The PDK used here is ASAP7 with modified .lib files: the timing, capacitance and power values were changed, while the .lef, .gds and wire RC files are unchanged. All results below are for the modified .lib, and differ from what the original PDK gives.

## config.mk

```make
export PLATFORM = asap7
export DESIGN_NAME = pa_dst_requant_wr
export DESIGN_NICKNAME = d
export VERILOG_FILES = /design/src/rtl/pa_pkg.sv /design/src/rtl/pa_requant_pipe.sv /design/src/rtl/pa_dst_requant_wr.sv
export SDC_FILE = /design/constraint.sdc
export NUM_CORES = 2
export LEC_CHECK = 0
export BUFFER_PORTS_ARGS = -buffer_cell BUFx2_ASAP7_75t_R
export CAP_MARGIN = 40
export CORE_ASPECT_RATIO = 1.25
export CORE_MARGIN = 1.5
export CORE_UTILIZATION = 35
export CORNER = TC
export CTS_CLUSTER_DIAMETER = 15
export DETAILED_ROUTE_END_ITERATION = 10
export MAX_ROUTING_LAYER = M5
export PLACE_DENSITY_LB_ADDON = 0.12
export SLEW_MARGIN = 10
export SYNTH_ARGS = -nofsm -noshare
export SYNTH_HDL_FRONTEND = slang
export SYNTH_SLANG_ARGS = --single-unit
export TC_NLDM_LIB_FILES = /design/modified/asap7sc7p5t_AO_RVT_TT_nldm_211120.lib /design/modified/asap7sc7p5t_INVBUF_RVT_TT_nldm_220122.lib /design/modified/asap7sc7p5t_OA_RVT_TT_nldm_211120.lib /design/modified/asap7sc7p5t_SIMPLE_RVT_TT_nldm_211120.lib /design/modified/asap7sc7p5t_SEQ_RVT_TT_nldm_220123.lib
```

## constraint.sdc

```tcl
# times in ps, capacitances in fF
create_clock -name clk -period 5290 [get_ports clk]
set_input_delay 529 -clock clk [delete_from_list [all_inputs] [get_ports clk]]
set_output_delay 529 -clock clk [all_outputs]
set_load 0.5 [all_outputs]
```

## src/rtl/pa_pkg.sv

```systemverilog
// Shared types and constants for the destination requantize/write path.
package pa_pkg;

    localparam int unsigned ACC_W       = 32;
    localparam int unsigned OUT_W       = 8;
    localparam int unsigned PIPE_STAGES = 4;
    localparam int unsigned PIPE_CNT_W  = $clog2(PIPE_STAGES + 1);

    // Rounding bias for the Q31 high-half extraction.
    localparam logic [63:0] Q31_ROUND = 64'h0000_0000_4000_0000;

    localparam logic [ACC_W-1:0] INT32_MIN = 32'h8000_0000;
    localparam logic [ACC_W-1:0] INT32_MAX = 32'h7FFF_FFFF;

    // One memory write: word address, packed bytes, byte enables.
    typedef struct packed {
        logic [29:0] addr;
        logic [31:0] data;
        logic [3:0]  strb;
    } word_entry_t;

    // Signed clamp of a 32-bit value into [lo, hi], returned as a byte.
    function automatic logic [OUT_W-1:0] clamp_int8(input logic [ACC_W-1:0] o,
                                                    input logic [OUT_W-1:0] lo,
                                                    input logic [OUT_W-1:0] hi);
        logic signed [ACC_W-1:0] lo_ext;
        logic signed [ACC_W-1:0] hi_ext;
        logic        [ACC_W-1:0] res;
        lo_ext = $signed({{(ACC_W - OUT_W){lo[OUT_W-1]}}, lo});
        hi_ext = $signed({{(ACC_W - OUT_W){hi[OUT_W-1]}}, hi});
        res    = o;
        if ($signed(o) > hi_ext) begin
            res = hi_ext;
        end else if ($signed(o) < lo_ext) begin
            res = lo_ext;
        end
        return res[OUT_W-1:0];
    endfunction

endpackage

```

## src/rtl/pa_requant_pipe.sv

```systemverilog
// Four-stage requantization pipeline: bias, Q31 multiply, rounding shift, offset+clamp.
module pa_requant_pipe
    import pa_pkg::*;
(
    input  logic                  clk,
    input  logic                  rst_n,
    input  logic                  in_valid_i,
    input  logic [ACC_W-1:0]      acc_i,
    input  logic [ACC_W-1:0]      bias_i,
    input  logic [ACC_W-1:0]      multi_i,
    input  logic [ACC_W-1:0]      shift_i,
    input  logic [ACC_W-1:0]      offset_i,
    input  logic [OUT_W-1:0]      act_min_i,
    input  logic [OUT_W-1:0]      act_max_i,
    input  logic [31:0]           addr_i,
    output logic                  out_valid_o,
    output logic [OUT_W-1:0]      out_byte_o,
    output logic [31:0]           out_addr_o,
    output logic [PIPE_CNT_W-1:0] valid_count_o
);

    // S1 state
    logic             s1_valid_q;
    logic [ACC_W-1:0] s1_v_q, s1_v_d;
    logic [5:0]       s1_ls_q, s1_ls_d;
    logic [4:0]       s1_rs_q, s1_rs_d;
    logic [ACC_W-1:0] s1_multi_q, s1_offset_q;
    logic [OUT_W-1:0] s1_min_q, s1_max_q;
    logic [31:0]      s1_addr_q;
    // S2 state
    logic             s2_valid_q;
    logic [ACC_W-1:0] s2_h_q, s2_h_d;
    logic [4:0]       s2_rs_q;
    logic [ACC_W-1:0] s2_offset_q;
    logic [OUT_W-1:0] s2_min_q, s2_max_q;
    logic [31:0]      s2_addr_q;
    // S3 state
    logic             s3_valid_q;
    logic [ACC_W-1:0] s3_q_q, s3_q_d;
    logic [ACC_W-1:0] s3_offset_q;
    logic [OUT_W-1:0] s3_min_q, s3_max_q;
    logic [31:0]      s3_addr_q;
    // S4 state
    logic             s4_valid_q;
    logic [OUT_W-1:0] s4_byte_q, s4_byte_d;
    logic [31:0]      s4_addr_q;

    logic [ACC_W-1:0]        shift_neg;
    logic [ACC_W-1:0]        s2_a;
    logic signed [63:0]      s2_prod;
    logic [63:0]             s2_rounded;
    logic [ACC_W-1:0]        s3_mask, s3_rem, s3_thr, s3_shifted;
    logic [ACC_W-1:0]        s4_o;
    logic                    unused_bits;

    // S1: bias add and split of the signed shift into left/right amounts.
    always_comb begin
        s1_v_d    = acc_i + bias_i;
        s1_ls_d   = '0;
        s1_rs_d   = '0;
        shift_neg = '0 - shift_i;
        if ($signed(shift_i) > 32'sd0) begin
            s1_ls_d = ($signed(shift_i) >= 32'sd32) ? 6'd32 : shift_i[5:0];
        end else if ($signed(shift_i) < -32'sd31) begin
            s1_rs_d = 5'd31;
        end else begin
            s1_rs_d = shift_neg[4:0];
        end
    end

    // S2: left shift, Q31 multiply with round-half-up, saturate the one overflow case.
    always_comb begin
        s2_a       = s1_v_q << s1_ls_q;
        s2_prod    = $signed({{32{s2_a[31]}}, s2_a}) *
                     $signed({{32{s1_multi_q[31]}}, s1_multi_q});
        s2_rounded = s2_prod + Q31_ROUND;
        if (s2_a == INT32_MIN && s1_multi_q == INT32_MIN) begin
            s2_h_d = INT32_MAX;
        end else begin
            s2_h_d = s2_rounded[62:31];
        end
    end

    // S3: rounding arithmetic right shift; ties round away from zero.
    always_comb begin
        s3_mask    = (32'd1 << s2_rs_q) - 32'd1;
        s3_rem     = s2_h_q & s3_mask;
        s3_thr     = (s3_mask >> 1) + {31'd0, s2_h_q[31]};
        s3_shifted = $signed(s2_h_q) >>> s2_rs_q;
        s3_q_d     = s3_shifted + {31'd0, (s3_rem > s3_thr)};
    end

    // S4: output zero-point and activation clamp.
    always_comb begin
        s4_o      = s3_q_q + s3_offset_q;
        s4_byte_d = clamp_int8(s4_o, s3_min_q, s3_max_q);
    end

    assign unused_bits = ^{shift_neg[31:5], s2_rounded[63], s2_rounded[30:0]};

    // Stage registers with valid and address sideband.
    always_ff @(posedge clk or negedge rst_n) begin
        if (!rst_n) begin
            s1_valid_q  <= 1'b0;
            s1_v_q      <= '0;
            s1_ls_q     <= '0;
            s1_rs_q     <= '0;
            s1_multi_q  <= '0;
            s1_offset_q <= '0;
            s1_min_q    <= '0;
            s1_max_q    <= '0;
            s1_addr_q   <= '0;
            s2_valid_q  <= 1'b0;
            s2_h_q      <= '0;
            s2_rs_q     <= '0;
            s2_offset_q <= '0;
            s2_min_q    <= '0;
            s2_max_q    <= '0;
            s2_addr_q   <= '0;
            s3_valid_q  <= 1'b0;
            s3_q_q      <= '0;
            s3_offset_q <= '0;
            s3_min_q    <= '0;
            s3_max_q    <= '0;
            s3_addr_q   <= '0;
            s4_valid_q  <= 1'b0;
            s4_byte_q   <= '0;
            s4_addr_q   <= '0;
        end else begin
            s1_valid_q  <= in_valid_i;
            s1_v_q      <= s1_v_d;
            s1_ls_q     <= s1_ls_d;
            s1_rs_q     <= s1_rs_d;
            s1_multi_q  <= multi_i;
            s1_offset_q <= offset_i;
            s1_min_q    <= act_min_i;
            s1_max_q    <= act_max_i;
            s1_addr_q   <= addr_i;
            s2_valid_q  <= s1_valid_q;
            s2_h_q      <= s2_h_d;
            s2_rs_q     <= s1_rs_q;
            s2_offset_q <= s1_offset_q;
            s2_min_q    <= s1_min_q;
            s2_max_q    <= s1_max_q;
            s2_addr_q   <= s1_addr_q;
            s3_valid_q  <= s2_valid_q;
            s3_q_q      <= s3_q_d;
            s3_offset_q <= s2_offset_q;
            s3_min_q    <= s2_min_q;
            s3_max_q    <= s2_max_q;
            s3_addr_q   <= s2_addr_q;
            s4_valid_q  <= s3_valid_q;
            s4_byte_q   <= s4_byte_d;
            s4_addr_q   <= s3_addr_q;
        end
    end

    assign out_valid_o   = s4_valid_q;
    assign out_byte_o    = s4_byte_q;
    assign out_addr_o    = s4_addr_q;
    assign valid_count_o = PIPE_CNT_W'(s1_valid_q) + PIPE_CNT_W'(s2_valid_q) +
                           PIPE_CNT_W'(s3_valid_q) + PIPE_CNT_W'(s4_valid_q);

endmodule

```

## src/rtl/pa_dst_requant_wr.sv

```systemverilog
// Requantize accumulator results, pack bytes into strobed words, queue them to memory.
module pa_dst_requant_wr
    import pa_pkg::*;
#(
    parameter int unsigned FIFO_DEPTH = 4
) (
    input  logic        clk,
    input  logic        rst_n,
    input  logic        dst_wr_rdy,
    output logic        dst_wr_acq,
    input  logic [31:0] result_data,
    input  logic [31:0] dst_addr,
    input  logic [31:0] bias,
    input  logic [31:0] dst_multi,
    input  logic [31:0] dst_shift,
    input  logic [31:0] out_offset,
    input  logic [7:0]  act_min,
    input  logic [7:0]  act_max,
    input  logic        flush,
    output logic        mem_wr_req,
    input  logic        mem_wr_gnt,
    output logic [29:0] mem_wr_addr,
    output logic [31:0] mem_wr_data,
    output logic [3:0]  mem_wr_strb,
    output logic        busy
);

    localparam int unsigned PtrW = $clog2(FIFO_DEPTH);
    localparam int unsigned CntW = $clog2(FIFO_DEPTH + 1);

    logic                  ready_q;
    logic                  accept;
    logic [31:0]           occupancy;

    logic                  byte_valid;
    logic [OUT_W-1:0]      byte_data;
    logic [31:0]           byte_addr;
    logic [1:0]            byte_lane;
    logic [PIPE_CNT_W-1:0] pipe_count;

    logic [29:0]           pk_addr_q, pk_addr_d;
    logic [31:0]           pk_data_q, pk_data_d;
    logic [3:0]            pk_strb_q, pk_strb_d;
    logic                  pk_done_q, pk_done_d;
    logic                  pk_nonempty;
    logic                  flush_pend_q, flush_pend_d;
    logic                  evict;
    logic [31:0]           base_data, merged_data;
    logic [3:0]            base_strb, merged_strb;

    word_entry_t           push_entry;
    word_entry_t           head;
    word_entry_t           fifo_mem_q [FIFO_DEPTH];
    logic                  fifo_push, fifo_pop;
    logic [PtrW-1:0]       wr_ptr_q, wr_ptr_d, rd_ptr_q, rd_ptr_d;
    logic [CntW-1:0]       fifo_count_q, fifo_count_d;

    pa_requant_pipe u_pipe (
        .clk           (clk),
        .rst_n         (rst_n),
        .in_valid_i    (accept),
        .acc_i         (result_data),
        .bias_i        (bias),
        .multi_i       (dst_multi),
        .shift_i       (dst_shift),
        .offset_i      (out_offset),
        .act_min_i     (act_min),
        .act_max_i     (act_max),
        .addr_i        (dst_addr),
        .out_valid_o   (byte_valid),
        .out_byte_o    (byte_data),
        .out_addr_o    (byte_addr),
        .valid_count_o (pipe_count)
    );

    // Credit: every element in flight already owns a FIFO slot, so the pipe never stalls.
    always_comb begin
        occupancy  = 32'(fifo_count_q) + 32'(pipe_count) + 32'(pk_nonempty);
        dst_wr_acq = ready_q && (occupancy < FIFO_DEPTH);
        accept     = dst_wr_rdy && dst_wr_acq;
    end

    assign pk_nonempty = (pk_strb_q != 4'd0);
    assign byte_lane   = byte_addr[1:0];

    // Packer: merge bytes into the open word, push on lane 3, address change or flush.
    always_comb begin
        pk_addr_d    = pk_addr_q;
        pk_data_d    = pk_data_q;
        pk_strb_d    = pk_strb_q;
        pk_done_d    = pk_done_q;
        flush_pend_d = flush_pend_q | flush;
        fifo_push    = 1'b0;
        push_entry   = '0;
        evict        = 1'b0;
        base_data    = pk_data_q;
        base_strb    = pk_strb_q;
        merged_data  = '0;
        merged_strb  = '0;
        if (byte_valid) begin
            evict = pk_nonempty && ((byte_addr[31:2] != pk_addr_q) || pk_done_q);
            if (evict) begin
                fifo_push  = 1'b1;
                push_entry = '{addr: pk_addr_q, data: pk_data_q, strb: pk_strb_q};
                base_data  = '0;
                base_strb  = '0;
            end
            merged_data = base_data;
            merged_data[{byte_lane, 3'b000} +: 8] = byte_data;
            merged_strb = base_strb | (4'b0001 << byte_lane);
            if (byte_lane == 2'd3 && !evict) begin
                fifo_push  = 1'b1;
                push_entry = '{addr: byte_addr[31:2], data: merged_data, strb: merged_strb};
                pk_data_d  = '0;
                pk_strb_d  = '0;
                pk_done_d  = 1'b0;
            end else begin
                // A completed word behind an eviction waits one cycle for the push port.
                pk_addr_d = byte_addr[31:2];
                pk_data_d = merged_data;
                pk_strb_d = merged_strb;
                pk_done_d = (byte_lane == 2'd3);
            end
        end else if (pk_nonempty &&
                     (pk_done_q || (flush_pend_q && pipe_count == '0))) begin
            fifo_push  = 1'b1;
            push_entry = '{addr: pk_addr_q, data: pk_data_q, strb: pk_strb_q};
            pk_data_d  = '0;
            pk_strb_d  = '0;
            pk_done_d  = 1'b0;
        end
        if (flush_pend_q && pipe_count == '0) begin
            flush_pend_d = flush;
        end
    end

    // FIFO pointers and occupancy.
    always_comb begin
        fifo_pop     = mem_wr_req && mem_wr_gnt;
        wr_ptr_d     = fifo_push ? wr_ptr_q + PtrW'(1) : wr_ptr_q;
        rd_ptr_d     = fifo_pop ? rd_ptr_q + PtrW'(1) : rd_ptr_q;
        fifo_count_d = fifo_count_q + CntW'(fifo_push) - CntW'(fifo_pop);
    end

    // Control state: credit enable, packer, flush request, FIFO pointers.
    always_ff @(posedge clk or negedge rst_n) begin
        if (!rst_n) begin
            ready_q      <= 1'b0;
            pk_addr_q    <= '0;
            pk_data_q    <= '0;
            pk_strb_q    <= '0;
            pk_done_q    <= 1'b0;
            flush_pend_q <= 1'b0;
            wr_ptr_q     <= '0;
            rd_ptr_q     <= '0;
            fifo_count_q <= '0;
        end else begin
            ready_q      <= 1'b1;
            pk_addr_q    <= pk_addr_d;
            pk_data_q    <= pk_data_d;
            pk_strb_q    <= pk_strb_d;
            pk_done_q    <= pk_done_d;
            flush_pend_q <= flush_pend_d;
            wr_ptr_q     <= wr_ptr_d;
            rd_ptr_q     <= rd_ptr_d;
            fifo_count_q <= fifo_count_d;
        end
    end

    // FIFO storage.
    always_ff @(posedge clk or negedge rst_n) begin
        if (!rst_n) begin
            for (int unsigned i = 0; i < FIFO_DEPTH; i++) begin
                fifo_mem_q[i] <= '0;
            end
        end else if (fifo_push) begin
            fifo_mem_q[wr_ptr_q] <= push_entry;
        end
    end

    // Memory port driven from the FIFO head; fields read as zero when nothing is queued.
    always_comb begin
        head        = fifo_mem_q[rd_ptr_q];
        mem_wr_req  = (fifo_count_q != '0);
        mem_wr_addr = mem_wr_req ? head.addr : '0;
        mem_wr_data = mem_wr_req ? head.data : '0;
        mem_wr_strb = mem_wr_req ? head.strb : '0;
        busy        = (pipe_count != '0) || pk_nonempty || (fifo_count_q != '0) ||
                      flush_pend_q;
    end

endmodule

```

## asap7_excerpts/config.mk

```make
# Some lines of asap7/config.mk
# A value set with ?= is a default, which the design's own settings replace.
export DONT_USE_CELLS          = *x1p*_ASAP7* *xp*_ASAP7*
export DONT_USE_CELLS          += SDF* ICG*
export PLACE_DENSITY ?= 0.60
export MIN_ROUTING_LAYER       ?= M2
export MIN_CLK_ROUTING_LAYER   ?= M4
export MAX_ROUTING_LAYER       ?= M7
```

## asap7_excerpts/tech.lef

```lef
# Some lines of asap7/lef/asap7_tech_1x_201209.lef
LAYER M1
  TYPE ROUTING ;
  DIRECTION VERTICAL ;
  PITCH 0.036 ;
  WIDTH 0.018 ;
END M1
LAYER M2
  TYPE ROUTING ;
  DIRECTION HORIZONTAL ;
  WIDTH 0.018 ;
  PITCH 0.045 0.036 ;
END M2
LAYER M3
  TYPE ROUTING ;
  DIRECTION VERTICAL ;
  PITCH 0.036 ;
  WIDTH 0.018 ;
END M3
LAYER M4
  TYPE ROUTING ;
  DIRECTION HORIZONTAL ;
  PITCH 0.048 ;
  WIDTH 0.024 ;
END M4
LAYER M5
  TYPE ROUTING ;
  DIRECTION VERTICAL ;
  PITCH 0.048 ;
  WIDTH 0.024 ;
END M5
LAYER M6
  TYPE ROUTING ;
  DIRECTION HORIZONTAL ;
  PITCH 0.064 ;
  WIDTH 0.032 ;
END M6
LAYER M7
  TYPE ROUTING ;
  DIRECTION VERTICAL ;
  PITCH 0.064 ;
  WIDTH 0.032 ;
  TYPE ROUTING ;
  DIRECTION VERTICAL ;
END M7
# Some lines of asap7/lef/asap7sc7p5t_28_R_1x_220121a.lef
SITE asap7sc7p5t
  CLASS CORE ;
  SIZE 0.054 BY 0.270 ;
END asap7sc7p5t
```

## asap7_excerpts/setRC.tcl

```tcl
# Some lines of asap7/setRC.tcl
# Resistance in kohm and capacitance in fF, per um of wire. Final timing uses extracted values instead.
set_layer_rc -layer M2 -resistance 4.62311E-02 -capacitance 1.84542E-01
set_layer_rc -layer M3 -resistance 3.63251E-02 -capacitance 1.53955E-01
set_layer_rc -layer M4 -resistance 2.03083E-02 -capacitance 1.89434E-01
set_layer_rc -layer M5 -resistance 1.93005E-02 -capacitance 1.71593E-01
set_layer_rc -layer M6 -resistance 1.18619E-02 -capacitance 1.76146E-01
set_layer_rc -layer M7 -resistance 1.25311E-02 -capacitance 1.47030E-01
set_wire_rc -signal -resistance 3.23151E-02 -capacitance 1.73323E-01
set_wire_rc -clock -resistance 5.13971E-02 -capacitance 1.44549E-01
```

## asap7_excerpts/modified/cells.lib

```liberty
/* Modified .lib (not the original ASAP7 values) */
/* Excerpt of the modified library that the flow read. Cells: for some kinds of gate, the type with
   the most total area after synthesis. It also covers part of the worst setup path after synthesis.
   Some of that path's arcs have their delay table, with only the index points near the path's slews
   and loads. Where several tables fit an arc's edges, the slowest sets its delay; tables that set
   no delay on this path are left out. The other tables are samples, cut to their first index
   points. Units and nominal conditions, the same in each file, are given once. Other cells,
   attributes and tables are omitted. */
/* /design/modified/asap7sc7p5t_AO_RVT_TT_nldm_211120.lib (modified) */
library (asap7sc7p5t_AO_RVT_TT_nldm_211120) {
  delay_model : table_lookup;
  capacitive_load_unit (1,ff);
  leakage_power_unit : "1pW";
  time_unit : "1ps";
  voltage_unit : "1V";
  nom_voltage : 0.7;
  lu_table_template (delay_template_7x7_x1) {
    variable_1 : input_net_transition;
    variable_2 : total_output_net_capacitance;
  }
  cell (AO21x1_ASAP7_75t_R) {
    area : 0.08748;
    leakage_power () {
      value : 266.933;
    }
    pin (Y) {
      direction : output;
      function : "(A1 * A2) + (B)";
    }
    pin (A1) {
      direction : input;
      capacitance : 0.578266;
    }
    pin (A2) {
      direction : input;
      capacitance : 0.592821;
    }
    pin (B) {
      direction : input;
      capacitance : 0.593566;
    }
  }
  cell (AOI22x1_ASAP7_75t_R) {
    area : 0.1458;
    pin (Y) {
      direction : output;
      function : "(!A1 * !B1) + (!A1 * !B2) + (!A2 * !B1) + (!A2 * !B2)";
      timing () {
        related_pin : "B1";
        timing_sense : negative_unate;
        timing_type : combinational;
        when : "(!A1 * A2 * B2)";
        cell_rise (delay_template_7x7_x1) {
          index_1 ("10, 20");
          index_2 ("2.88, 5.76");
          values ( \
            "28.2623, 42.3565", \
            "31.6814, 45.8219" \
          );
        }
      }
    }
    pin (A1) {
      direction : input;
      capacitance : 1.1141;
    }
    pin (A2) {
      direction : input;
      capacitance : 1.25369;
    }
    pin (B1) {
      direction : input;
      capacitance : 1.01655;
    }
    pin (B2) {
      direction : input;
      capacitance : 1.1662;
    }
  }
}
/* /design/modified/asap7sc7p5t_INVBUF_RVT_TT_nldm_220122.lib (modified) */
library (asap7sc7p5t_INVBUF_RVT_TT_nldm_211120) {
  lu_table_template (delay_template_7x7_x1) {
    variable_1 : input_net_transition;
    variable_2 : total_output_net_capacitance;
  }
  power_lut_template (power_template_7x7_x1) {
    variable_1 : input_transition_time;
    variable_2 : total_output_net_capacitance;
  }
  cell (BUFx2_ASAP7_75t_R) {
    area : 0.0729;
    leakage_power () {
      value : 316.508;
    }
    pin (Y) {
      direction : output;
      function : "A";
      timing () {
        related_pin : "A";
        timing_sense : positive_unate;
        timing_type : combinational;
        cell_rise (delay_template_7x7_x1) {
          index_1 ("40, 80, 160, 320");
          index_2 ("2.88, 5.76, 11.52");
          values ( \
            "41.5936, 49.7447, 65.227", \
            "51.5739, 59.7841, 75.3497", \
            "64.9495, 73.2941, 88.8967", \
            "82.151, 91.118, 106.804" \
          );
        }
      }
    }
    pin (A) {
      direction : input;
      capacitance : 0.528936;
    }
  }
  cell (INVx1_ASAP7_75t_R) {
    area : 0.04374;
    leakage_power () {
      value : 87.4815;
    }
    pin (Y) {
      direction : output;
      function : "!A";
      timing () {
        related_pin : "A";
        timing_sense : negative_unate;
        timing_type : combinational;
        cell_rise (delay_template_7x7_x1) {
          index_1 ("20, 40, 80, 160");
          index_2 ("0.72, 1.44, 2.88, 5.76, 11.52");
          values ( \
            "14.9552, 19.6965, 27.3023, 41.8702, 71.0039", \
            "20.24, 26.7012, 36.4246, 51.5509, 80.6418", \
            "27.1981, 36.2791, 49.9755, 70.0723, 100.56", \
            "36.8491, 49.4131, 68.4487, 96.4543, 136.869" \
          );
        }
      }
      internal_power () {
        related_pin : "A";
        rise_power (power_template_7x7_x1) {
          index_1 ("5, 10");
          index_2 ("0.72, 1.44, 2.88");
          values ( \
            "0.168991, 0.173412, 0.176399", \
            "0.161569, 0.165741, 0.167018" \
          );
        }
      }
    }
    pin (A) {
      direction : input;
      capacitance : 0.582732;
    }
  }
}
/* /design/modified/asap7sc7p5t_OA_RVT_TT_nldm_211120.lib (modified) */
library (asap7sc7p5t_OA_RVT_TT_nldm_211120) {
  lu_table_template (delay_template_7x7_x1) {
    variable_1 : input_net_transition;
    variable_2 : total_output_net_capacitance;
  }
  cell (OA211x2_ASAP7_75t_R) {
    area : 0.11664;
    pin (Y) {
      direction : output;
      function : "(A1 * B * C) + (A2 * B * C)";
      timing () {
        related_pin : "C";
        timing_sense : positive_unate;
        timing_type : combinational;
        when : "(A1 * A2 * B)";
        cell_fall (delay_template_7x7_x1) {
          index_1 ("10, 20");
          index_2 ("1.44, 2.88");
          values ( \
            "38.6479, 42.7264", \
            "42.104, 46.1781" \
          );
        }
      }
    }
    pin (A1) {
      direction : input;
      capacitance : 0.434402;
    }
    pin (A2) {
      direction : input;
      capacitance : 0.460048;
    }
    pin (B) {
      direction : input;
      capacitance : 0.350493;
    }
    pin (C) {
      direction : input;
      capacitance : 0.359964;
    }
  }
  cell (OA21x2_ASAP7_75t_R) {
    area : 0.10206;
    leakage_power () {
      value : 478.341;
    }
    pin (Y) {
      direction : output;
      function : "(A1 * B) + (A2 * B)";
    }
    pin (A1) {
      direction : input;
      capacitance : 0.493669;
    }
    pin (A2) {
      direction : input;
      capacitance : 0.520553;
    }
    pin (B) {
      direction : input;
      capacitance : 0.509662;
    }
  }
}
/* /design/modified/asap7sc7p5t_SIMPLE_RVT_TT_nldm_211120.lib (modified) */
library (asap7sc7p5t_SIMPLE_RVT_TT_nldm_211120) {
  lu_table_template (delay_template_7x7_x1) {
    variable_1 : input_net_transition;
    variable_2 : total_output_net_capacitance;
  }
  power_lut_template (power_template_7x7_x1) {
    variable_1 : input_transition_time;
    variable_2 : total_output_net_capacitance;
  }
  cell (AND2x2_ASAP7_75t_R) {
    area : 0.08748;
    leakage_power () {
      value : 196.22;
    }
    pin (Y) {
      direction : output;
      function : "(A * B)";
    }
    pin (A) {
      direction : input;
      capacitance : 0.541325;
    }
    pin (B) {
      direction : input;
      capacitance : 0.589481;
    }
  }
  cell (AND4x1_ASAP7_75t_R) {
    area : 0.10206;
    pin (Y) {
      direction : output;
      function : "(A * B * C * D)";
      timing () {
        related_pin : "A";
        timing_sense : positive_unate;
        timing_type : combinational;
        cell_rise (delay_template_7x7_x1) {
          index_1 ("20, 40, 80");
          index_2 ("0.72, 1.44, 2.88");
          values ( \
            "49.7797, 56.5995, 68.113", \
            "58.3201, 65.2435, 76.7658", \
            "70.1908, 77.15, 88.9312" \
          );
        }
      }
    }
    pin (A) {
      direction : input;
      capacitance : 0.665974;
    }
    pin (B) {
      direction : input;
      capacitance : 0.618824;
    }
    pin (C) {
      direction : input;
      capacitance : 0.61522;
    }
    pin (D) {
      direction : input;
      capacitance : 0.635912;
    }
  }
  cell (FAx1_ASAP7_75t_R) {
    area : 0.20412;
    leakage_power () {
      value : 437.109;
    }
    pin (CON) {
      direction : output;
      function : "(!A * !B) + (!A * !CI) + (!B * !CI)";
      internal_power () {
        related_pin : "CI";
        when : "(!A * B)";
        rise_power (power_template_7x7_x1) {
          index_1 ("5, 10");
          index_2 ("0.72, 1.44, 2.88");
          values ( \
            "0.240151, 0.241084, 0.241967", \
            "0.238453, 0.239273, 0.24036" \
          );
        }
      }
    }
    pin (SN) {
      direction : output;
      function : "(A * B * !CI) + (A * !B * CI) + (!A * B * CI) + (!A * !B * !CI)";
      timing () {
        related_pin : "B";
        timing_sense : non_unate;
        timing_type : combinational;
        cell_fall (delay_template_7x7_x1) {
          index_1 ("20, 40");
          index_2 ("2.88, 5.76");
          values ( \
            "101.753, 168.385", \
            "109.225, 175.61" \
          );
        }
      }
    }
    pin (A) {
      direction : input;
      capacitance : 1.77215;
    }
    pin (B) {
      direction : input;
      capacitance : 1.93681;
    }
    pin (CI) {
      direction : input;
      capacitance : 1.44963;
    }
  }
  cell (NAND2x1_ASAP7_75t_R) {
    area : 0.08748;
    leakage_power () {
      value : 119.519;
    }
    pin (Y) {
      direction : output;
      function : "(!A) + (!B)";
      timing () {
        related_pin : "A";
        timing_sense : negative_unate;
        timing_type : combinational;
        cell_rise (delay_template_7x7_x1) {
          index_1 ("5, 10, 20");
          index_2 ("1.44, 2.88");
          values ( \
            "16.4098, 23.521", \
            "18.6394, 25.7269", \
            "23.068, 30.2434" \
          );
        }
      }
    }
    pin (A) {
      direction : input;
      capacitance : 0.970379;
    }
    pin (B) {
      direction : input;
      capacitance : 0.970524;
    }
  }
  cell (NOR2x1_ASAP7_75t_R) {
    area : 0.08748;
    leakage_power () {
      value : 153.457;
    }
    pin (Y) {
      direction : output;
      function : "(!A * !B)";
      timing () {
        related_pin : "B";
        timing_sense : negative_unate;
        timing_type : combinational;
        cell_fall (delay_template_7x7_x1) {
          index_1 ("10, 20, 40");
          index_2 ("0.72, 1.44");
          values ( \
            "10.6012, 13.5038", \
            "13.6681, 17.3559", \
            "17.8756, 22.902" \
          );
        }
      }
    }
    pin (A) {
      direction : input;
      capacitance : 1.06144;
    }
    pin (B) {
      direction : input;
      capacitance : 1.07821;
    }
  }
  cell (OR2x2_ASAP7_75t_R) {
    area : 0.08748;
    leakage_power () {
      value : 207.257;
    }
    pin (Y) {
      direction : output;
      function : "(A) + (B)";
    }
    pin (A) {
      direction : input;
      capacitance : 0.521919;
    }
    pin (B) {
      direction : input;
      capacitance : 0.536387;
    }
  }
  cell (OR4x1_ASAP7_75t_R) {
    area : 0.10206;
    pin (Y) {
      direction : output;
      function : "(A) + (B) + (C) + (D)";
      timing () {
        related_pin : "D";
        timing_sense : positive_unate;
        timing_type : combinational;
        cell_rise (delay_template_7x7_x1) {
          index_1 ("20, 40");
          index_2 ("0.72, 1.44");
          values ( \
            "19.6127, 22.7188", \
            "24.3693, 27.4973" \
          );
        }
      }
    }
    pin (A) {
      direction : input;
      capacitance : 0.61406;
    }
    pin (B) {
      direction : input;
      capacitance : 0.568411;
    }
    pin (C) {
      direction : input;
      capacitance : 0.56421;
    }
    pin (D) {
      direction : input;
      capacitance : 0.584249;
    }
  }
  cell (TIEHIx1_ASAP7_75t_R) {
    area : 0.04374;
    leakage_power () {
      value : 1.9378;
    }
    pin (H) {
      direction : output;
      function : "1";
    }
  }
  cell (XNOR2x2_ASAP7_75t_R) {
    area : 0.16038;
    leakage_power () {
      value : 491.997;
    }
    pin (Y) {
      direction : output;
      function : "(A * B) + (!A * !B)";
    }
    pin (A) {
      direction : input;
      capacitance : 1.2839;
    }
    pin (B) {
      direction : input;
      capacitance : 1.24126;
    }
  }
  cell (XOR2x2_ASAP7_75t_R) {
    area : 0.16038;
    pin (Y) {
      direction : output;
      function : "(A * !B) + (!A * B)";
      timing () {
        related_pin : "B";
        timing_sense : negative_unate;
        timing_type : combinational;
        when : "A";
        cell_rise (delay_template_7x7_x1) {
          index_1 ("20, 40, 80");
          index_2 ("2.88, 5.76");
          values ( \
            "39.0377, 45.1564", \
            "44.6233, 50.738", \
            "52.4422, 58.5523" \
          );
        }
      }
    }
    pin (A) {
      direction : input;
      capacitance : 1.2155;
    }
    pin (B) {
      direction : input;
      capacitance : 1.28308;
    }
  }
}
/* /design/modified/asap7sc7p5t_SEQ_RVT_TT_nldm_220123.lib (modified) */
library (asap7sc7p5t_SEQ_RVT_TT_nldm_220123) {
  lu_table_template (delay_template_7x7) {
    variable_1 : input_net_transition;
    variable_2 : total_output_net_capacitance;
  }
  power_lut_template (passive_power_template_7x1) {
    variable_1 : input_transition_time;
  }
  cell (DFFASRHQNx1_ASAP7_75t_R) {
    area : 0.37908;
    leakage_power () {
      value : 548.255;
    }
    pin (QN) {
      direction : output;
      function : "IQN";
      timing () {
        related_pin : "CLK";
        timing_sense : non_unate;
        timing_type : rising_edge;
        cell_fall (delay_template_7x7) {
          index_1 ("5, 10, 20");
          index_2 ("1.44, 2.88, 5.76, 11.52");
          values ( \
            "83.1302, 96.119, 115.323, 146.232", \
            "85.5968, 98.5919, 117.796, 148.711", \
            "90.4002, 103.398, 122.605, 153.523" \
          );
        }
      }
    }
    pin (CLK) {
      direction : input;
      capacitance : 0.476786;
      internal_power () {
        when : "(!D * !RESETN * !SETN * !QN)";
        rise_power (passive_power_template_7x1) {
          index_1 ("5, 10");
          values ( \
            "0.341778, 0.338058" \
          );
        }
      }
    }
    pin (D) {
      direction : input;
      capacitance : 0.578529;
    }
    pin (RESETN) {
      direction : input;
      capacitance : 0.761984;
    }
    pin (SETN) {
      direction : input;
      capacitance : 1.11183;
    }
    ff (IQN,IQNN) {
      clear : "!SETN";
      clocked_on : "CLK";
      next_state : "!D";
      preset : "!RESETN";
    }
  }
}
```

# results with the modified .lib
=== Use of the excerpt's cells after synthesis ===
{| class="wikitable"
|+ Cells by type
! cell !! count !! area (um^2)
|-
| DFFASRHQNx1 || 768 || 291.133
|-
| FAx1 || 985 || 201.058
|-
| INVx1 || 2144 || 93.779
|-
| NOR2x1 || 756 || 66.135
|-
| XNOR2x2 || 388 || 62.227
|-
| OA21x2 || 417 || 42.559
|-
| OR2x2 || 482 || 42.165
|-
| NAND2x1 || 452 || 39.541
|-
| BUFx2 || 483 || 35.211
|-
| XOR2x2 || 192 || 30.793
|-
| AO21x1 || 338 || 29.568
|-
| AND2x2 || 305 || 26.681
|-
| OA211x2 || 209 || 24.378
|-
| OR4x1 || 64 || 6.532
|-
| AND4x1 || 38 || 3.878
|-
| AOI22x1 || 15 || 2.187
|-
| TIEHIx1 || 1 || 0.044
|-
| types not in the excerpt (38) || 904 || 106.303
|-
| total || 8941 || 1104.173
|}

=== Slew, load and delay along the worst setup path after synthesis ===
Ideal clock, no wire load.

* Kind: flip-flop to flip-flop
* Launch clock arrival: 0.0 ps

{| class="wikitable"
|+ Arc by arc
! cell !! timing arc !! edge in and out !! slew at the input (ps) !! load capacitance (fF) !! cell delay (ps) !! arrival at the output (ps)
|-
| DFFASRHQNx1 || CLK -> QN || rise -> fall || 0.0 || 3.10 || 95.1 || 95.1
|-
| INVx1 || A -> Y || fall -> rise || 56.6 || 7.45 || 67.9 || 163.0
|-
| BUFx2 || A -> Y || rise -> rise || 95.2 || 6.75 || 65.0 || 228.1
|-
| BUFx2 || A -> Y || rise -> rise || 46.8 || 8.02 || 57.5 || 285.6
|-
| AO21x1 || A1 -> Y || rise -> rise || 52.5 || 1.66 || 36.5 || 322.1
|-
| NOR2x1 || B -> Y || rise -> fall || 24.8 || 0.59 || 14.0 || 336.0
|-
| AO21x1 || B -> Y || fall -> fall || 19.2 || 0.92 || 31.8 || 367.9
|-
| OA211x2 || A2 -> Y || fall -> fall || 14.6 || 0.59 || 31.9 || 399.7
|-
| AO21x1 || B -> Y || fall -> fall || 12.7 || 1.02 || 30.2 || 430.0
|-
| AOI22x1 || B1 -> Y || fall -> rise || 16.1 || 3.06 || 31.3 || 461.2
|-
| BUFx2 || A -> Y || rise -> rise || 58.3 || 8.71 || 62.3 || 523.6
|-
| BUFx2 || A -> Y || rise -> rise || 56.8 || 6.93 || 57.1 || 580.7
|-
| [... 16 more ...] || n/a || n/a || n/a || n/a || n/a || n/a
|-
| INVx1 || A -> Y || fall -> rise || 32.2 || 1.94 || 27.0 || 1310.3
|-
| FAx1 || B -> SN || rise -> fall || 32.2 || 2.90 || 106.8 || 1417.1
|-
| XOR2x2 || B -> Y || fall -> rise || 79.9 || 3.33 || 53.4 || 1470.5
|-
| AND4x1 || A -> Y || rise -> rise || 21.1 || 2.15 || 62.8 || 1533.3
|-
| NAND2x1 || A -> Y || rise -> fall || 44.3 || 0.35 || 14.7 || 1547.9
|-
| OA211x2 || C -> Y || fall -> fall || 12.6 || 1.18 || 38.8 || 1586.7
|-
| AO21x1 || A2 -> Y || fall -> fall || 14.7 || 2.45 || 35.8 || 1622.5
|-
| AO211x2 || A2 -> Y || fall -> fall || 26.4 || 1.18 || 35.2 || 1657.7
|-
| AO21x1 || A2 -> Y || fall -> fall || 12.6 || 1.50 || 30.7 || 1688.4
|-
| NAND2x1 || A -> Y || fall -> rise || 18.8 || 2.78 || 29.2 || 1717.6
|-
| OR4x1 || D -> Y || rise -> rise || 39.6 || 0.66 || 24.0 || 1741.6
|-
| AND3x1 || A -> Y || rise -> rise || 10.5 || 0.58 || 37.3 || 1778.9
|}

* Data arrival time: 1778.9 ps
* Data required time: 5250.0 ps
* Setup slack: 3471.1 ps

# results with the modified .lib
==> results.txt <==
- Run status: complete, no violations
- Of the total synthesized cell area, the portion taken by AND, OR, NAND and NOR gates is 0.202.
* Required time reported for the critical path endpoint: roughly 5400 ps
- Register with the most flip-flops: fifo_mem_q
* Share of final-layout standard cells stronger than drive strength 1: 0.283
- Across the run, the number of max-cap violations was 0.
* Deepest level of the CTS H-tree: 2
* Input/output buffers: 281
- Overall routing resource usage: 0.133
- Type of the most critical hold path: flop to flop
- Synthesis instantiated 55 different standard cells from the library.
- Total routed wire length on the M2 layer: ~11000 um
* Share of the synthesized netlist area taken by xor and xnor gates: 0.0850
- Largest family of logic cells by synthesized area: adder cells
- Detail-routed via count per cell: between 7 and 8
- CTS placed an instance of BUFx16f_ASAP7_75t_R at the clock tree root.
- Buffers added to address setup during post-CTS repair amount to 0.
* Peak clock frequency supported by timing: around 450 MHz
* Area fraction in compound gates after synthesis: 0.126
* Clock tree from TritonCTS: built
* Dpl hpwl: about 22000 um
* Post-route standard cell area excluding fillers: ~1200 um2
- Along the worst path, the maximum fanout reaches 40.
- For this block, the routed nets add up to between 20000 and 30000 um of wire.
- Of the total synthesized cell area, the portion taken by full adders, half adders and majority gates is 0.205.
- Number of max-slew violations in the final report: 0
- Across all layers, the routed design uses between 70000 and 80000 vias.
- Largest stage delay, worst path: between 100 and 150 ps
- At the pin with the least slew margin, the transition time is 286 ps.
* Via count of the first global-routing pass: roughly 71000
- DR WL M3: 16500 um
- Seq cells post-synth: 768
* Netlist area before placement: around 1100 um2
* Clock network latency to the later pin of the worst-skew pair: 144 ps
- Setup repair after global routing left no endpoint under its margin.
* Critical Path AT: between 2000 and 2500 ps
* Endpoint type of the worst setup path: flop
- For this run, the number of Yosys warnings is 1.
* CTS Buf Count: 48
- Fillers: between 15000 and 20000
- In this run the top signal layer used is M5.
- First drt pass iteration count: 7
- Finish-stage setup viols: 0
- Counting every instance in the synthesized netlist gives 8941.
- The clock period could shrink to 2209 ps.
* Final setup skew: around 17 ps
- The detail route stage leaves a number of antenna-violating nets equal to 0.
- Floorplan die area: around 3500 um2
- Post-Route Setup TNS: 0 ps
- RD Place Congestion: between 0.6 and 0.7
- The area growth from synthesis to layout is 7.41%.
- Start point of the critical path: u_pipe.s1_ls_q[1]$_DFF_PN0_
- Summed over all layers, the global routing overflow is 0.
- Final net count: around 11000
- In this run the horizontal extent of the chip is about 53 um.
* Post-synthesis async set-or-reset flop share: 1.00
- Once layout is complete, the utilization of the core stands at 0.377.
- Start of the worst register-to-register path: u_pipe.s1_ls_q[1]$_DFF_PN0_
- Period utilisation layout: 0.418
- Initial DRC count: roughly 1700
* Cell Rows: roughly 230
* Average routed wire per standard cell: ~2.9 um
- CTS sink count: ~770
- Core footprint: roughly 3100 um2
* Crit path top cell by count: AO21x1_ASAP7_75t_R
- The number of gates resized after CTS was 0.
* Pin count of the biggest net entering global routing: between 90 and 100
- On the critical path, the stage with the largest delay is an instance of FAx1_ASAP7_75t_R.
* Post-Place Cell Area: approximately 1200 um2
- Measured against its own limit, the worst slew margin works out to 0.107.
- The register with the most flip-flops in the layout has ~260 of them.
- Post-Synthesis Mean Instance Area: 0.123 um2
- Final hold violation count: 0
* M4 routed WL: ~2000 um
* Reg clk slew, reported paths: approximately 22 ps
- In this run, post-CTS hold repair placed 0 buffers.
* Critical Path Start Type: flop
- In the synthesized netlist the dominant register cell turns out to be DFFASRHQNx1_ASAP7_75t_R.
- The share of the Yosys chip area taken by registers is 0.264.
* Antenna diode count: 0
- The worst setup path is of the flop to flop kind.
* Starting density of the core: 0.351
- The die is between 60 and 70 um tall.
- The first global-routing pass estimated about 44000 um of wire.
- about 280 I/O pins were placed.
* Max Root-Sink Buffers: 3
* Startpoint of the tightest hold check path: u_pipe.s1_addr_q[1]$_DFF_PN0_
- DRC: 0
## cell usage after synthesis (78+ instances only)
| cell | n | share of area |
|---|---|---|
| INVx1_ASAP7_75t_R | 2144 | 0.085 |
| FAx1_ASAP7_75t_R | 985 | 0.18 |
| DFFASRHQNx1_ASAP7_75t_R | 768 | 0.26 |
| NOR2x1_ASAP7_75t_R | 756 | 0.060 |
| BUFx2_ASAP7_75t_R | 483 | 0.032 |
| OR2x2_ASAP7_75t_R | 482 | 0.038 |
| NAND2x1_ASAP7_75t_R | 452 | 0.036 |
| OA21x2_ASAP7_75t_R | 417 | 0.039 |
| XNOR2x2_ASAP7_75t_R | 388 | 0.056 |
| AO21x1_ASAP7_75t_R | 338 | 0.027 |
| AND2x2_ASAP7_75t_R | 305 | 0.024 |
| AND3x1_ASAP7_75t_R | 210 | 0.017 |
| OA211x2_ASAP7_75t_R | 209 | 0.022 |
| MAJx2_ASAP7_75t_R | 192 | 0.023 |
| XOR2x2_ASAP7_75t_R | 192 | 0.028 |
| OR3x1_ASAP7_75t_R | 110 | 0.0087 |
| AOI21x1_ASAP7_75t_R | 91 | 0.0096 |
| OAI22x1_ASAP7_75t_R | 78 | 0.010 |
## cell families (layout without fill, tap and decap cells)
group           Yosys count  count (layout)
compound gates         1278            1278
fa+ha+maj              1177            1177
buf+inv                2642            2668
simple gates           2490            2490
xor+xnor                585             585
flops                   768             768
other cells               1             769
## per-stage QoR
stage          hold slack [ps]  setup slack, ps  instances
6_report                  59.6             3081      10400
5_1_grt                   58.8             3010      10400
4_1_cts                   59.4             3102      10400
3_5_place_dp              68.1             3111      10300
3_3_place_gp              67.7             3125      10300
2_1_floorplan             67.7             3471       9709
## cell usage in the layout, fill, tap and decap left out, drive strengths merged, types with 25 or more instances in the layout
master / count
INV: 2169
FA: 985
TIEHI: 769
DFFASRHQN: 768
NOR2: 757
BUF: 491
OR2: 482
NAND2: 454
OA21: 417
XNOR2: 389
AO21: 340
AND2: 308
AND3: 214
OA211: 209
XOR2: 196
MAJ: 192
OR3: 111
AOI21: 91
OAI22: 78
OR4: 64
AND4: 40
OAI21: 37
AND5: 26
AO22: 25
## critical path, delay by kind of cell (launching register included)
family,cells,cell delay [ps]
buf+inv,9,473
fa+ha+maj,8,599
simple gates,6,344
compound gates,12,573
flops,1,81
xor+xnor,1,61
## layout make-up
cell class                      count  area (um2)  area share
Clock buffer                       59        22.2      0.0187
Clock inverter                     31        5.03     0.00424
Inverter                         2146        94.0      0.0792
Multi-Input combinational cell   5530         682       0.575
Sequential cell                   768         291       0.245
Tap cell                          698        20.4      0.0172
Tie cell                          769        33.6      0.0284
Timing Repair Buffer              432        37.6      0.0317
## worst paths after layout
path,slack [ps],to,cells past startpoint
min in group asynchronous,381,u_pipe.s2_offset_q[19]$_DFF_PN0_,1
max,3081,u_pipe.s2_h_q[25]$_DFF_PN0_,36
max in group asynchronous,4427,u_pipe.s1_multi_q[30]$_DFF_PN0_,4
min,60,u_pipe.s2_addr_q[1]$_DFF_PN0_,1
min reg2reg,60,u_pipe.s2_addr_q[1]$_DFF_PN0_,1
max reg2reg,3081,u_pipe.s2_h_q[25]$_DFF_PN0_,36
## layer usage
| metal | track usage | up-vias |
|---|---|---|
| M1 | - | 25600 |
| M2 | 0.220 | 45600 |
| M3 | 0.234 | 3431 |
| M4 | 0.0169 | 430 |
| M5 | 0.0193 | 0 |
| M6 | - | 0 |
| M7 | - | - |
Power is not shown: default switching activity piles up to over one toggle a cycle in this logic, so the estimate is an artifact.
